`src/rtl/rvga_mem_arbiter.sv`:
```
// rvga_mem_arbiter: shares one memory port between the instruction-fetch and
// data requesters. It runs one transaction at a time. Data wins contested
// grants until fetch has been passed over STARVE_LIMIT times in a row; after
// that, fetch is forced to win. Each response is routed back to the requester
// that owns the outstanding transaction.
module rvga_mem_arbiter #(
  parameter int ADDR_W       = 32,
  parameter int DATA_W       = 32,
  parameter int STARVE_LIMIT = 4
) (
  input  logic                clk_i,
  input  logic                reset_n_i,
  input  logic                if_req_v_i,
  input  logic [ADDR_W-1:0]   if_addr_i,
  output logic                if_req_ready_o,
  output logic                if_resp_v_o,
  output logic [DATA_W-1:0]   if_resp_data_o,
  input  logic                dm_req_v_i,
  input  logic                dm_we_i,
  input  logic [ADDR_W-1:0]   dm_addr_i,
  input  logic [DATA_W-1:0]   dm_wdata_i,
  input  logic [DATA_W/8-1:0] dm_wmask_i,
  output logic                dm_req_ready_o,
  output logic                dm_resp_v_o,
  output logic [DATA_W-1:0]   dm_resp_data_o,
  output logic                mem_req_v_o,
  output logic                mem_we_o,
  output logic [ADDR_W-1:0]   mem_addr_o,
  output logic [DATA_W-1:0]   mem_wdata_o,
  output logic [DATA_W/8-1:0] mem_wmask_o,
  input  logic                mem_req_ready_i,
  input  logic                mem_resp_v_i,
  input  logic [DATA_W-1:0]   mem_resp_data_i
);

  localparam int MASK_W = DATA_W / 8;
  localparam int CNT_W  = $clog2(STARVE_LIMIT + 1);
  localparam logic [CNT_W-1:0] CNT_MAX = CNT_W'(STARVE_LIMIT);

  typedef enum logic [1:0] {
    ST_IDLE = 2'd0,
    ST_REQ  = 2'd1,
    ST_WAIT = 2'd2
  } state_t;

  state_t            state_q, state_d;
  logic [CNT_W-1:0]  starve_cnt_q, starve_cnt_d;
  logic              owner_q, owner_d;
  logic              we_q, we_d;
  logic [ADDR_W-1:0] addr_q, addr_d;
  logic [DATA_W-1:0] wdata_q, wdata_d;
  logic [MASK_W-1:0] wmask_q, wmask_d;
  logic              grant_if, grant_dm;
  logic              resp_hit;

  // Pick at most one winner while idle; fetch wins only when uncontested or starved.
  always_comb begin
    grant_if = 1'b0;
    grant_dm = 1'b0;
    if (state_q == ST_IDLE) begin
      if (if_req_v_i && (!dm_req_v_i || (starve_cnt_q == CNT_MAX))) begin
        grant_if = 1'b1;
      end else if (dm_req_v_i) begin
        grant_dm = 1'b1;
      end
    end
  end

  // Next state, capture of the winning request and starvation bookkeeping.
  always_comb begin
    state_d      = state_q;
    starve_cnt_d = starve_cnt_q;
    owner_d      = owner_q;
    we_d         = we_q;
    addr_d       = addr_q;
    wdata_d      = wdata_q;
    wmask_d      = wmask_q;
    case (state_q)
      ST_IDLE: begin
        if (grant_if) begin
          owner_d      = 1'b0;
          we_d         = 1'b0;
          addr_d       = if_addr_i;
          wdata_d      = '0;
          wmask_d      = '1;
          starve_cnt_d = '0;
          state_d      = ST_REQ;
        end else if (grant_dm) begin
          owner_d = 1'b1;
          we_d    = dm_we_i;
          addr_d  = dm_addr_i;
          wdata_d = dm_wdata_i;
          wmask_d = dm_wmask_i;
          // Only a grant that actually passes over a waiting fetch counts.
          if (if_req_v_i && (starve_cnt_q != CNT_MAX)) begin
            starve_cnt_d = starve_cnt_q + CNT_W'(1);
          end
          state_d = ST_REQ;
        end
      end
      ST_REQ: begin
        if (mem_req_ready_i) begin
          state_d = ST_WAIT;
        end
      end
      ST_WAIT: begin
        if (mem_resp_v_i) begin
          state_d = ST_IDLE;
        end
      end
      default: state_d = ST_IDLE;
    endcase
  end

  // State and capture registers; reset drops any outstanding transaction.
  always_ff @(posedge clk_i) begin
    if (!reset_n_i) begin
      state_q      <= ST_IDLE;
      starve_cnt_q <= '0;
      owner_q      <= 1'b0;
      we_q         <= 1'b0;
      addr_q       <= '0;
      wdata_q      <= '0;
      wmask_q      <= '0;
    end else begin
      state_q      <= state_d;
      starve_cnt_q <= starve_cnt_d;
      owner_q      <= owner_d;
      we_q         <= we_d;
      addr_q       <= addr_d;
      wdata_q      <= wdata_d;
      wmask_q      <= wmask_d;
    end
  end

  // Output decode: memory side from captures, responses steered to the owner.
  always_comb begin
    resp_hit       = (state_q == ST_WAIT) && mem_resp_v_i;
    if_req_ready_o = grant_if;
    dm_req_ready_o = grant_dm;
    mem_req_v_o    = (state_q == ST_REQ);
    mem_we_o       = we_q;
    mem_addr_o     = addr_q;
    mem_wdata_o    = wdata_q;
    mem_wmask_o    = wmask_q;
    if_resp_v_o    = resp_hit && !owner_q;
    dm_resp_v_o    = resp_hit && owner_q;
    // Data is gated so idle response buses read as zero.
    if_resp_data_o = (resp_hit && !owner_q) ? mem_resp_data_i : '0;
    dm_resp_data_o = (resp_hit && owner_q) ? mem_resp_data_i : '0;
  end

endmodule

```
`config.mk`:
```
export PLATFORM = asap7
export DESIGN_NAME = rvga_mem_arbiter
export DESIGN_NICKNAME = d
export VERILOG_FILES = /design/src/rtl/rvga_mem_arbiter.sv
export SDC_FILE = /design/constraint.sdc
export NUM_CORES = 1
export LEC_CHECK = 0
export BUFFER_PORTS_ARGS = -buffer_cell BUFx2_ASAP7_75t_R
export CORE_AREA = 0.5 0.5 12.1 12.3
export CORNER = BC
export DETAILED_ROUTE_END_ITERATION = 8
export DIE_AREA = 0 0 12.6 12.8
export PLACE_DENSITY = 0.8
export SLEW_MARGIN = 25
export SYNTH_ARGS = -nofsm -noshare
export SYNTH_HDL_FRONTEND = slang
export SYNTH_SLANG_ARGS = --single-unit
```
`constraint.sdc`:
```
# times in ps, capacitances in fF
create_clock -name clk_i -period 360 [get_ports clk_i]
set_input_delay 18 -clock clk_i [delete_from_list [all_inputs] [get_ports clk_i]]
set_output_delay 18 -clock clk_i [all_outputs]
set_load 0.5 [all_outputs]
```
==> impl_results.md, run 1 <==
- Power Density: 10300 nW/um2
- Clock skew after layout: 3.04 ps
- Unrepaired setup endpoints after global routing: false
- P_leak: 0.0542 uW
- Die area: 161 um2
- Critical-path cell list: NAND2x1 > OA21x2 > NOR2x1 > BUFx3 > BUFx2
- Fill count: 654
- I/O pins: 277
- Post-synth top area cell: DFFHQNx1
- P&R area growth vs syn: 42.2%
- Vias per Instance: 6.32
- Count leader, synth: AND2x2
- Synth cell types: 20
- Hold path startpoint: dm_we_i
- Critical Path AT: 258 ps
- Placer Congestion: 0.583
- Slew margin rel.: 41.6%
- Leading post-synthesis cells by cell area: DFFHQNx1 37%, AND2x2 14%, OA211x2 8.4%
- Crit path launch type: flip-flop
- Synth Area per Inst: 0.119 um2
- Final setup fails: 0
- Critical path required time: 342 ps
- Ys Warns: 1
- Largest net degree at the start of global routing: 74
- Number of global-route vias before repair: 5422
- Most used DFF post-synth: DFFHQNx1
- Status: finished, final reports clean
- Final HPWL DP: 1110 um
- Sink Count: 75
- Worst path top cell family by delay: buffers and inverters
- # Post-CTS Setup Buffers: 0
- Core Region: 134 um2
- Fin crit share: 76.5%
- CP max stage delay: 55 ps
- Worst skew pair latency: 47 ps
- Rows: 43
- Wire per inst: 1.77 um
- Critical path type: flip-flop to output port
- Crit-path slowest cell: OA21x2
- Crit. End Element: output port
- Worst reg2reg startpoint: state_q[0]$_SDFFE_PN0P_
- Async set-or-reset flop fraction in the synthesized netlist: 0%
- Clock transition at path regs: 18 ps
- Peak VDD IR: 3.29 mV
- CTS resizes: 0
- CP Launch Point: starve_cnt_q[0]$_SDFFE_PN0P_
- Worst-Margin Slew: 187 ps
- Global-route wire length before repair: 2450 um
- Minimum clock period: 276 ps
- Antenna-violating nets left: 0
- Placed insts: 817
- Crit-path max FO: 38
- Setup TNS: 0 ps
- Max Cap Viol: 0
- Diodes inserted: 0
- Port bufs: 276
- Fmax achieved: 3630 MHz
- Flops & latches, synth: 75
- Hold WC Path Type: primary input to flip-flop
- Max H-tree Level: 3
- DR vias: 5542
- Seq/Total Area, Yosys: 37.3%
- Fin nets: 926
- Total Routing Usage GR: 11.5%
- Slew Viols, Final: 0
- Router iterations before antenna repair: 4
- Die height: 12.8 um
- Non-Filler Instances: 877
- Clock root buffer: BUFx4
- Starting Density: 43.7%
- Share of cells above drive strength 1: 70.8%
- TritonCTS clock tree: built
- Final hold violations: 0
- WP buf/inv: 2
- CTS buffer count: 9
- Die Width: 12.6 um
- First DRT Iteration DRCs: 123
- Total routed wirelength: 1550 um
- Clk buf depth: 2
- Final Total Pwr: 862 uW
- Grt ovf: 0
- Synthesized Nets: 631
- Share of the synthesized area in the top cell type: 37.3%
- # DRC: 0
- Synthesized cell area: 58.6 um2
- Synth top cells by count: 93 x AND2x2, 78 x INVx1, 75 x DFFHQNx1, 43 x OA21x2, 42 x OA211x2
- Cells after Synth: 492
-- report_power, final --
part           internal (uW)  leakage [uW]  switching, uW  total [uW]
Clock                    126       0.00159            113         239
Sequential               357        0.0121           10.4         367
Combinational            150        0.0405            106         255
-- per-stage QoR --
| step | setup WS, ps | util [%] | hold WS (ps) | cell area (um2) |
|---|---|---|---|---|
| final | 84.5 | 62.1 | 2.38 | 83.3 |
| after global routing | 75.0 | 62.1 | 0.0640 | 83.3 |
| after CTS | 86.7 | 61.8 | 0.498 | 82.9 |
| after detailed placement | 127 | 58.2 | 35.7 | 78.1 |
| after global placement | 132 | 58.2 | 35.4 | 78.1 |
| after floorplan | 185 | - | 23.6 | 58.6 |
-- metal layers --
layer	vias to the layer above	part of all wire, %	track usage, %	wire [um]
M1	2215	-	-	-
M2	2712	35	23.9	549
M3	436	46	22.3	717
M4	179	10	4.55	156
M5	0	8.2	6.11	127
M6	0	0	0	0
M7	-	0	0	0
-- tightest hold or removal path, delay by kind of cell --
| family | cells | cell delay [ps] |
|---|---|---|
| AO/OA/AOI/OAI | 1 | 21 |
| buffers and inverters | 2 | 23 |
-- repair_timing --
item	4_1_cts	5_1_grt
endpoints found under the hold margin	37	5
hold buffers	40	5
setup endpoints to repair	0	0
-- cell usage in the layout (no fill, tap or decap), drive strengths merged, types with 2 or more instances in the layout --
master and instances:
AND2 94, AND3 5, AND4 3, AO21 6
AO22 25, BUF 337, DFFHQN 75, INV 80
NAND2 2, NOR2 4, OA21 43, OA211 42
OR2 40, OR4 32
-- final timing paths --
| check | end | slack, ps | cells past startpoint |
|---|---|---|---|
| max | if_req_ready_o | 84 | 5 |
| min | mem_we_o$_SDFFE_PN0P_ | 2 | 3 |
| max reg2reg | mem_addr_o[31]$_SDFFE_PN0P_ | 123 | 5 |
| min reg2reg | mem_wdata_o[6]$_SDFFE_PN0P_ | 56 | 3 |
-- layout make-up --
type / instances / area (um2) / share of cell area [%]
timing repair buffer: 324 / 23.7 / 28.5
tap: 86 / 2.51 / 3.01
clock inverter: 2 / 0.175 / 0.210
inverter: 78 / 3.41 / 4.10
multi-input combinational: 299 / 29.9 / 35.9
sequential: 75 / 21.9 / 26.3
clock buffer: 13 / 1.74 / 2.08
-- state kept, by name (all words and copies together), names as in the netlist --
name,flops
mem_wmask_o,4
owner_q,1
mem_we_o,1
mem_wdata_o,32
starve_cnt_q,3
mem_addr_o,32
state_q,2
-- logic make-up (layout without fill, tap and decap cells) --
| group | Yosys count | after routing | share of synthesized area [%] |
|---|---|---|---|
| and+or+nand+nor | 180 | 180 | 27.8 |
| AOI/OAI and AO/OA | 119 | 119 | 23.2 |
| buffers and inverters | 118 | 417 | 11.6 |
| DFF | 75 | 75 | 37.3 |
Note: power is estimated with default switching activity, not from simulation.
==> inputs of run 2 (changes only) <==
==> constraint.sdc (replaced) <==
# times in ps, capacitances in fF
create_clock -name clk_i -period 270 [get_ports clk_i]
set_input_delay 13.5 -clock clk_i [delete_from_list [all_inputs] [get_ports clk_i]]
set_output_delay 13.5 -clock clk_i [all_outputs]
set_load 0.5 [all_outputs]
==> run 2 against run 1 <==
Power rose by 36%. Clock power grew 29%. Non-clock buffer count grew 83. First-iteration DRC count down 20%. Clock-buffer cell count increased by 1. Clock skew is 0.48 ps higher. Die area did not move. Sequential share of layout area fell by 1.8 points. Global-route usage up 0.60 points. Critical path depth is the same. Highest routed layer unchanged.
==> impl_results.md, run 2 (synthesis gave the netlist of run 1 again) <==
- Setup TNS: 0 ps
- Die Width: 12.6 um
- Core Region: 134 um2
- Starting Density: 43.7%
- Clk buf depth: 2
- DR vias: 6060
- Fin crit share: 95.0%
- P&R area growth vs syn: 52.8%
- Router iterations before antenna repair: 4
- Placed Area: 78.8 um2
- Peak VDD IR: 4.59 mV
- Critical path type: flip-flop to output port
- CP endpoint: if_req_ready_o
- Hold WC Path Type: primary input to flip-flop
- Largest net degree at the start of global routing: 58
- Global-route wire length before repair: 2580 um
- Worst skew pair latency: 48 ps
- Slew Viols, Final: 0
- CTS buffer count: 9
- Crit-path slowest cell: DFFHQNx1
- R2r endpoint: mem_addr_o[29]$_SDFFE_PN0P_
- Commonest non-fill, non-tap cell in the layout: BUFx2
- Clock root buffer: BUFx4
- WL M4: 162 um
- Most frequent cells in the layout: 399 x BUFx2, 93 x AND2x2, 78 x INVx1
- Critical path required time: 257 ps
- TritonCTS clock tree: built
- Total routed wirelength: 1660 um
- Final HPWL DP: 1140 um
- P_leak: 0.0581 uW
- Minimum clock period: 256 ps
- Final hold violations: 0
- Max Cap Viol: 0
- Worst reg2reg setup slack: 46 ps
- First DRT Iteration DRCs: 98
- Power Density: 13100 nW/um2
- M2 WL: 554 um
- Rows: 43
- Die area: 161 um2
- # DRC: 0
- Unrepaired setup endpoints after global routing: false
- Worst reg-to-reg path cell count: 6
- Min setup slack post-route: 13.6 ps
- Wire per inst: 1.72 um
- Total Routing Usage GR: 12.1%
- Fin nets: 1009
- Critical-path cell list: NAND2x1 > OA21x2 > NOR2x1 > BUFx3 > BUFx2
- Fin area: 89.5 um2
- Number of global-route vias before repair: 5825
- Final setup fails: 0
- Worst-Margin Slew: 154 ps
- Grt ovf: 0
- Max H-tree Level: 3
- Sink Count: 75
- CP Launch Point: starve_cnt_q[0]$_SDFFE_PN0P_
- CP max stage delay: 49 ps
- Die height: 12.8 um
- Crit-path max FO: 34
- Fmax achieved: 3900 MHz
- Routed length on M3: 814 um
- Antenna-violating nets left: 0
- Placer Congestion: 0.592
- Critical Path AT: 243 ps
- Port bufs: 276
- Clock transition at path regs: 17 ps
- Diodes inserted: 0
- I/O pins: 277
- Worst reg2reg startpoint: state_q[0]$_SDFFE_PN0P_
- Clock skew after layout: 3.51 ps
- Crit path launch type: flip-flop
- Worst slack at placement: 62.6 ps
- Share of cells above drive strength 1: 73.6%
- Slew margin rel.: 51.8%
- Vias per Instance: 6.31
- Crit. End Element: output port
- Status: finished, final reports clean
-- run 2: changes by cell type in the layout (fill, tap and decap cells not counted), sizes merged --
cell,change
BUF,+84
-- run 2: how the worst min path moves through the flow --
stage | from | end | slack [ps] | cells past startpoint
CTS | if_addr_i[22] | mem_addr_o[22]$_SDFFE_PN0P_ | 0.003 | 3
detailed placement | dm_wmask_i[1] | mem_wmask_o[1]$_SDFFE_PN0P_ | 31 | 2
finish | if_addr_i[16] | mem_addr_o[16]$_SDFFE_PN0P_ | 2 | 3
global placement | dm_wmask_i[2] | mem_wmask_o[2]$_SDFFE_PN0P_ | 31 | 2
global route | if_addr_i[8] | mem_addr_o[8]$_SDFFE_PN0P_ | 0.06 | 3
floorplan | dm_wmask_i[0] | mem_wmask_o[0]$_SDFFE_PN0P_ | 19 | 1
-- run 2: per-layer routing --
metal  GRT usage [%]  vias to the layer above  share of wire [%]
M1                 -                     2382                  -
M2              24.9                     3014                 33
M3              24.6                      491                 49
M4              3.91                      173                9.8
M5              6.03                        0                7.5
M6                 0                        0                  0
M7                 0                        -                  0
-- run 2: worst max-delay path, delay by kind of cell, from the launching register on --
| kind | cells | cell delay, ps |
|---|---|---|
| flops | 1 | 49 |
| compound gates | 1 | 45 |
| buf+inv | 2 | 56 |
| simple gates | 2 | 37 |
-- run 2: timing repair --
action | 4_1_cts | 5_1_grt
setup buffers | 0 | 0
hold endpoints to repair | 70 | 26
gates resized for setup | 0 | 0
hold buffers | 96 | 26
-- run 2: cell type report --
class                   instances  area [um2]
clock buffers                  14        1.69
multi-input cells             299        29.9
clock inverters                 2       0.175
well taps                      86        2.51
repair buffers                407        30.0
fillers                       654        44.6
inverters                      78        3.41
flip-flops and latches         75        21.9
-- run 2: per-stage QoR --
step | hold slack [ps] | power [uW] | instances | utilization [%]
finish | 2.15 | 1170 | 961 | 66.7
floorplan | 19.1 | 729 | 492 | -
global placement | 30.8 | 829 | 823 | 58.7
CTS | 0.00286 | 1170 | 935 | 65.3
detailed placement | 30.9 | 832 | 823 | 58.7
global route | 0.0647 | 1210 | 961 | 66.7
-- run 2: power breakdown --
group | switching, uW | leakage [uW] | internal (uW)
Clock | 152 | 0.00149 | 156
Sequential | 14.1 | 0.0121 | 476
Combinational | 150 | 0.0445 | 225
Total | 316 | 0.0581 | 857
==> inputs of run 3 (changes only) <==
==> constraint.sdc (replaced) <==
# times in ps, capacitances in fF
create_clock -name clk_i -period 290 [get_ports clk_i]
set_input_delay 14.5 -clock clk_i [delete_from_list [all_inputs] [get_ports clk_i]]
set_output_delay 14.5 -clock clk_i [all_outputs]
set_load 0.5 [all_outputs]
==> run 3 against run 2 <==
Clock skew hardly changed. Register-to-register slack better by 24 ps. Sequential power is 6.9% lower. Flip-flop and latch count stayed put. Combinational power is 14% lower. Global-route usage is 0.50 points lower. First-iteration DRC count is 21% higher. Wire length is 3.6% lower. Highest routed layer unchanged.
==> impl_results.md, run 3 (synthesis gave the netlist of run 1 again) <==
- Fin nets: 955
- Max Cap Viol: 0
- Rows: 43
- Critical path type: flip-flop to output port
- Fin area: 85.8 um2
- Grt ovf: 0
- Sink Count: 75
- P&R area growth vs syn: 46.5%
- Sequential cell area: 21.9 um2
- TritonCTS clock tree: built
- Routed length on M3: 752 um
- Clk buf depth: 2
- Global-route wire length before repair: 2480 um
- Slew margin rel.: 60.2%
- Clock root buffer: BUFx4
- Total routed wirelength: 1600 um
- M2 WL: 538 um
- Status: finished, final reports clean
- Commonest non-fill, non-tap cell in the layout: BUFx2
- Final hold violations: 0
- Minimum clock period: 257 ps
- Peak VDD IR: 5.29 mV
- Router iterations before antenna repair: 5
- Diodes inserted: 0
- DR vias: 5700
- Crit path launch type: flip-flop
- # Post-CTS Setup Buffers: 0
- Power Density: 12900 nW/um2
- Slew Viols, Final: 0
- Core Region: 134 um2
- Fmax achieved: 3880 MHz
- Placed Area: 78.6 um2
- WL M4: 177 um
- Fill count: 681
- Worst skew pair latency: 47 ps
- Max H-tree Level: 3
- First DRT Iteration DRCs: 119
- Final setup fails: 0
- Starting Density: 43.7%
- CTS buffer count: 9
- Crit. End Element: output port
- Clock transition at path regs: 18 ps
- Setup TNS: 0 ps
- Share of cells above drive strength 1: 71.9%
- Die area: 161 um2
- P_leak: 0.0560 uW
- # DRC: 0
- Wire per inst: 1.76 um
- Most frequent cells in the layout: 347 x BUFx2, 93 x AND2x2, 78 x INVx1
- Vias per Instance: 6.28
- Port bufs: 276
- Unrepaired setup endpoints after global routing: false
- Antenna-violating nets left: 0
- Final HPWL DP: 1130 um
- I/O pins: 277
- Die height: 12.8 um
- Fin crit share: 88.8%
- Total Routing Usage GR: 11.6%
- Crit-path max FO: 34
- Hold WC Path Type: primary input to flip-flop
- Min Hold Slack: 2.39 ps
- Die Width: 12.6 um
- Placer Congestion: 0.587
- Number of global-route vias before repair: 5603
- Clock skew after layout: 3.54 ps
- Largest net degree at the start of global routing: 49
- Critical path required time: 276 ps
- Multi-input logic area: 29.9 um2
- Worst-Margin Slew: 127 ps
- Critical Path AT: 243 ps
[run 3: cell count changes in the layout (fill, tap and decap cells not counted), sizes merged]
| cell | delta |
|---|---|
| BUF | -53 |
| INV | -1 |
[run 3: layout make-up]
class,instances,share of cell area (%)
clock buffers,15,2.43
clock inverters,1,0.119
inverters,78,3.97
multi-input cells,299,34.8
flip-flops and latches,75,25.5
well taps,86,2.92
repair buffers,353,30.3
[run 3: timing repair]
item,CTS,global route
resized for setup,0,0
setup endpoints to repair,0,0
hold endpoints to repair,44,15
hold buffers,54,15
[run 3: critical path, stage by stage, from the launching register on]
cell and delay [ps]:
DFFHQNx1 49, NAND2x1 20, OA21x2 48, NOR2x1 18
BUFx3 33, BUFx2 23
[run 3: worst paths after layout]
check | startpoint | end | slack (ps) | depth (start not counted)
worst max-delay path | starve_cnt_q[0]$_SDFFE_PN0P_ | if_req_ready_o | 33 | 5
worst min-delay path | dm_addr_i[15] | mem_addr_o[15]$_SDFFE_PN0P_ | 2 | 3
worst max register to register | state_q[0]$_SDFFE_PN0P_ | mem_addr_o[8]$_SDFFE_PN0P_ | 70 | 5
worst min register to register | mem_wdata_o[15]$_SDFFE_PN0P_ | mem_wdata_o[15]$_SDFFE_PN0P_ | 56 | 3
[run 3: power breakdown]
| group | leakage, uW | switching, uW | internal [uW] | total, uW |
|---|---|---|---|---|
| registers | 0.0121 | 13.3 | 443 | 456 |
| clock network | 0.00185 | 139 | 186 | 325 |
| logic | 0.0420 | 134 | 190 | 323 |
[run 3: stage by stage]
step | setup WS [ps] | utilization [%] | power (uW) | cells
final | 32.5 | 64.0 | 1100 | 907
after global routing | 23.3 | 64.0 | 1130 | 907
after CTS | 31.6 | 63.2 | 1100 | 892
after detailed placement | 71.4 | 58.6 | 771 | 822
after global placement | 76.0 | 58.6 | 767 | 822
after floorplan | 115 | - | 678 | 492
[run 3: per-layer routing]
layer  up-vias  track usage (%)  part of all wire [%]
M6           0                0                     0
M1        2274                -                     -
M7           -                0                     0
M5           0             5.74                   8.0
M2        2790             24.2                    34
M3         457             23.2                    47
M4         179             4.01                    11
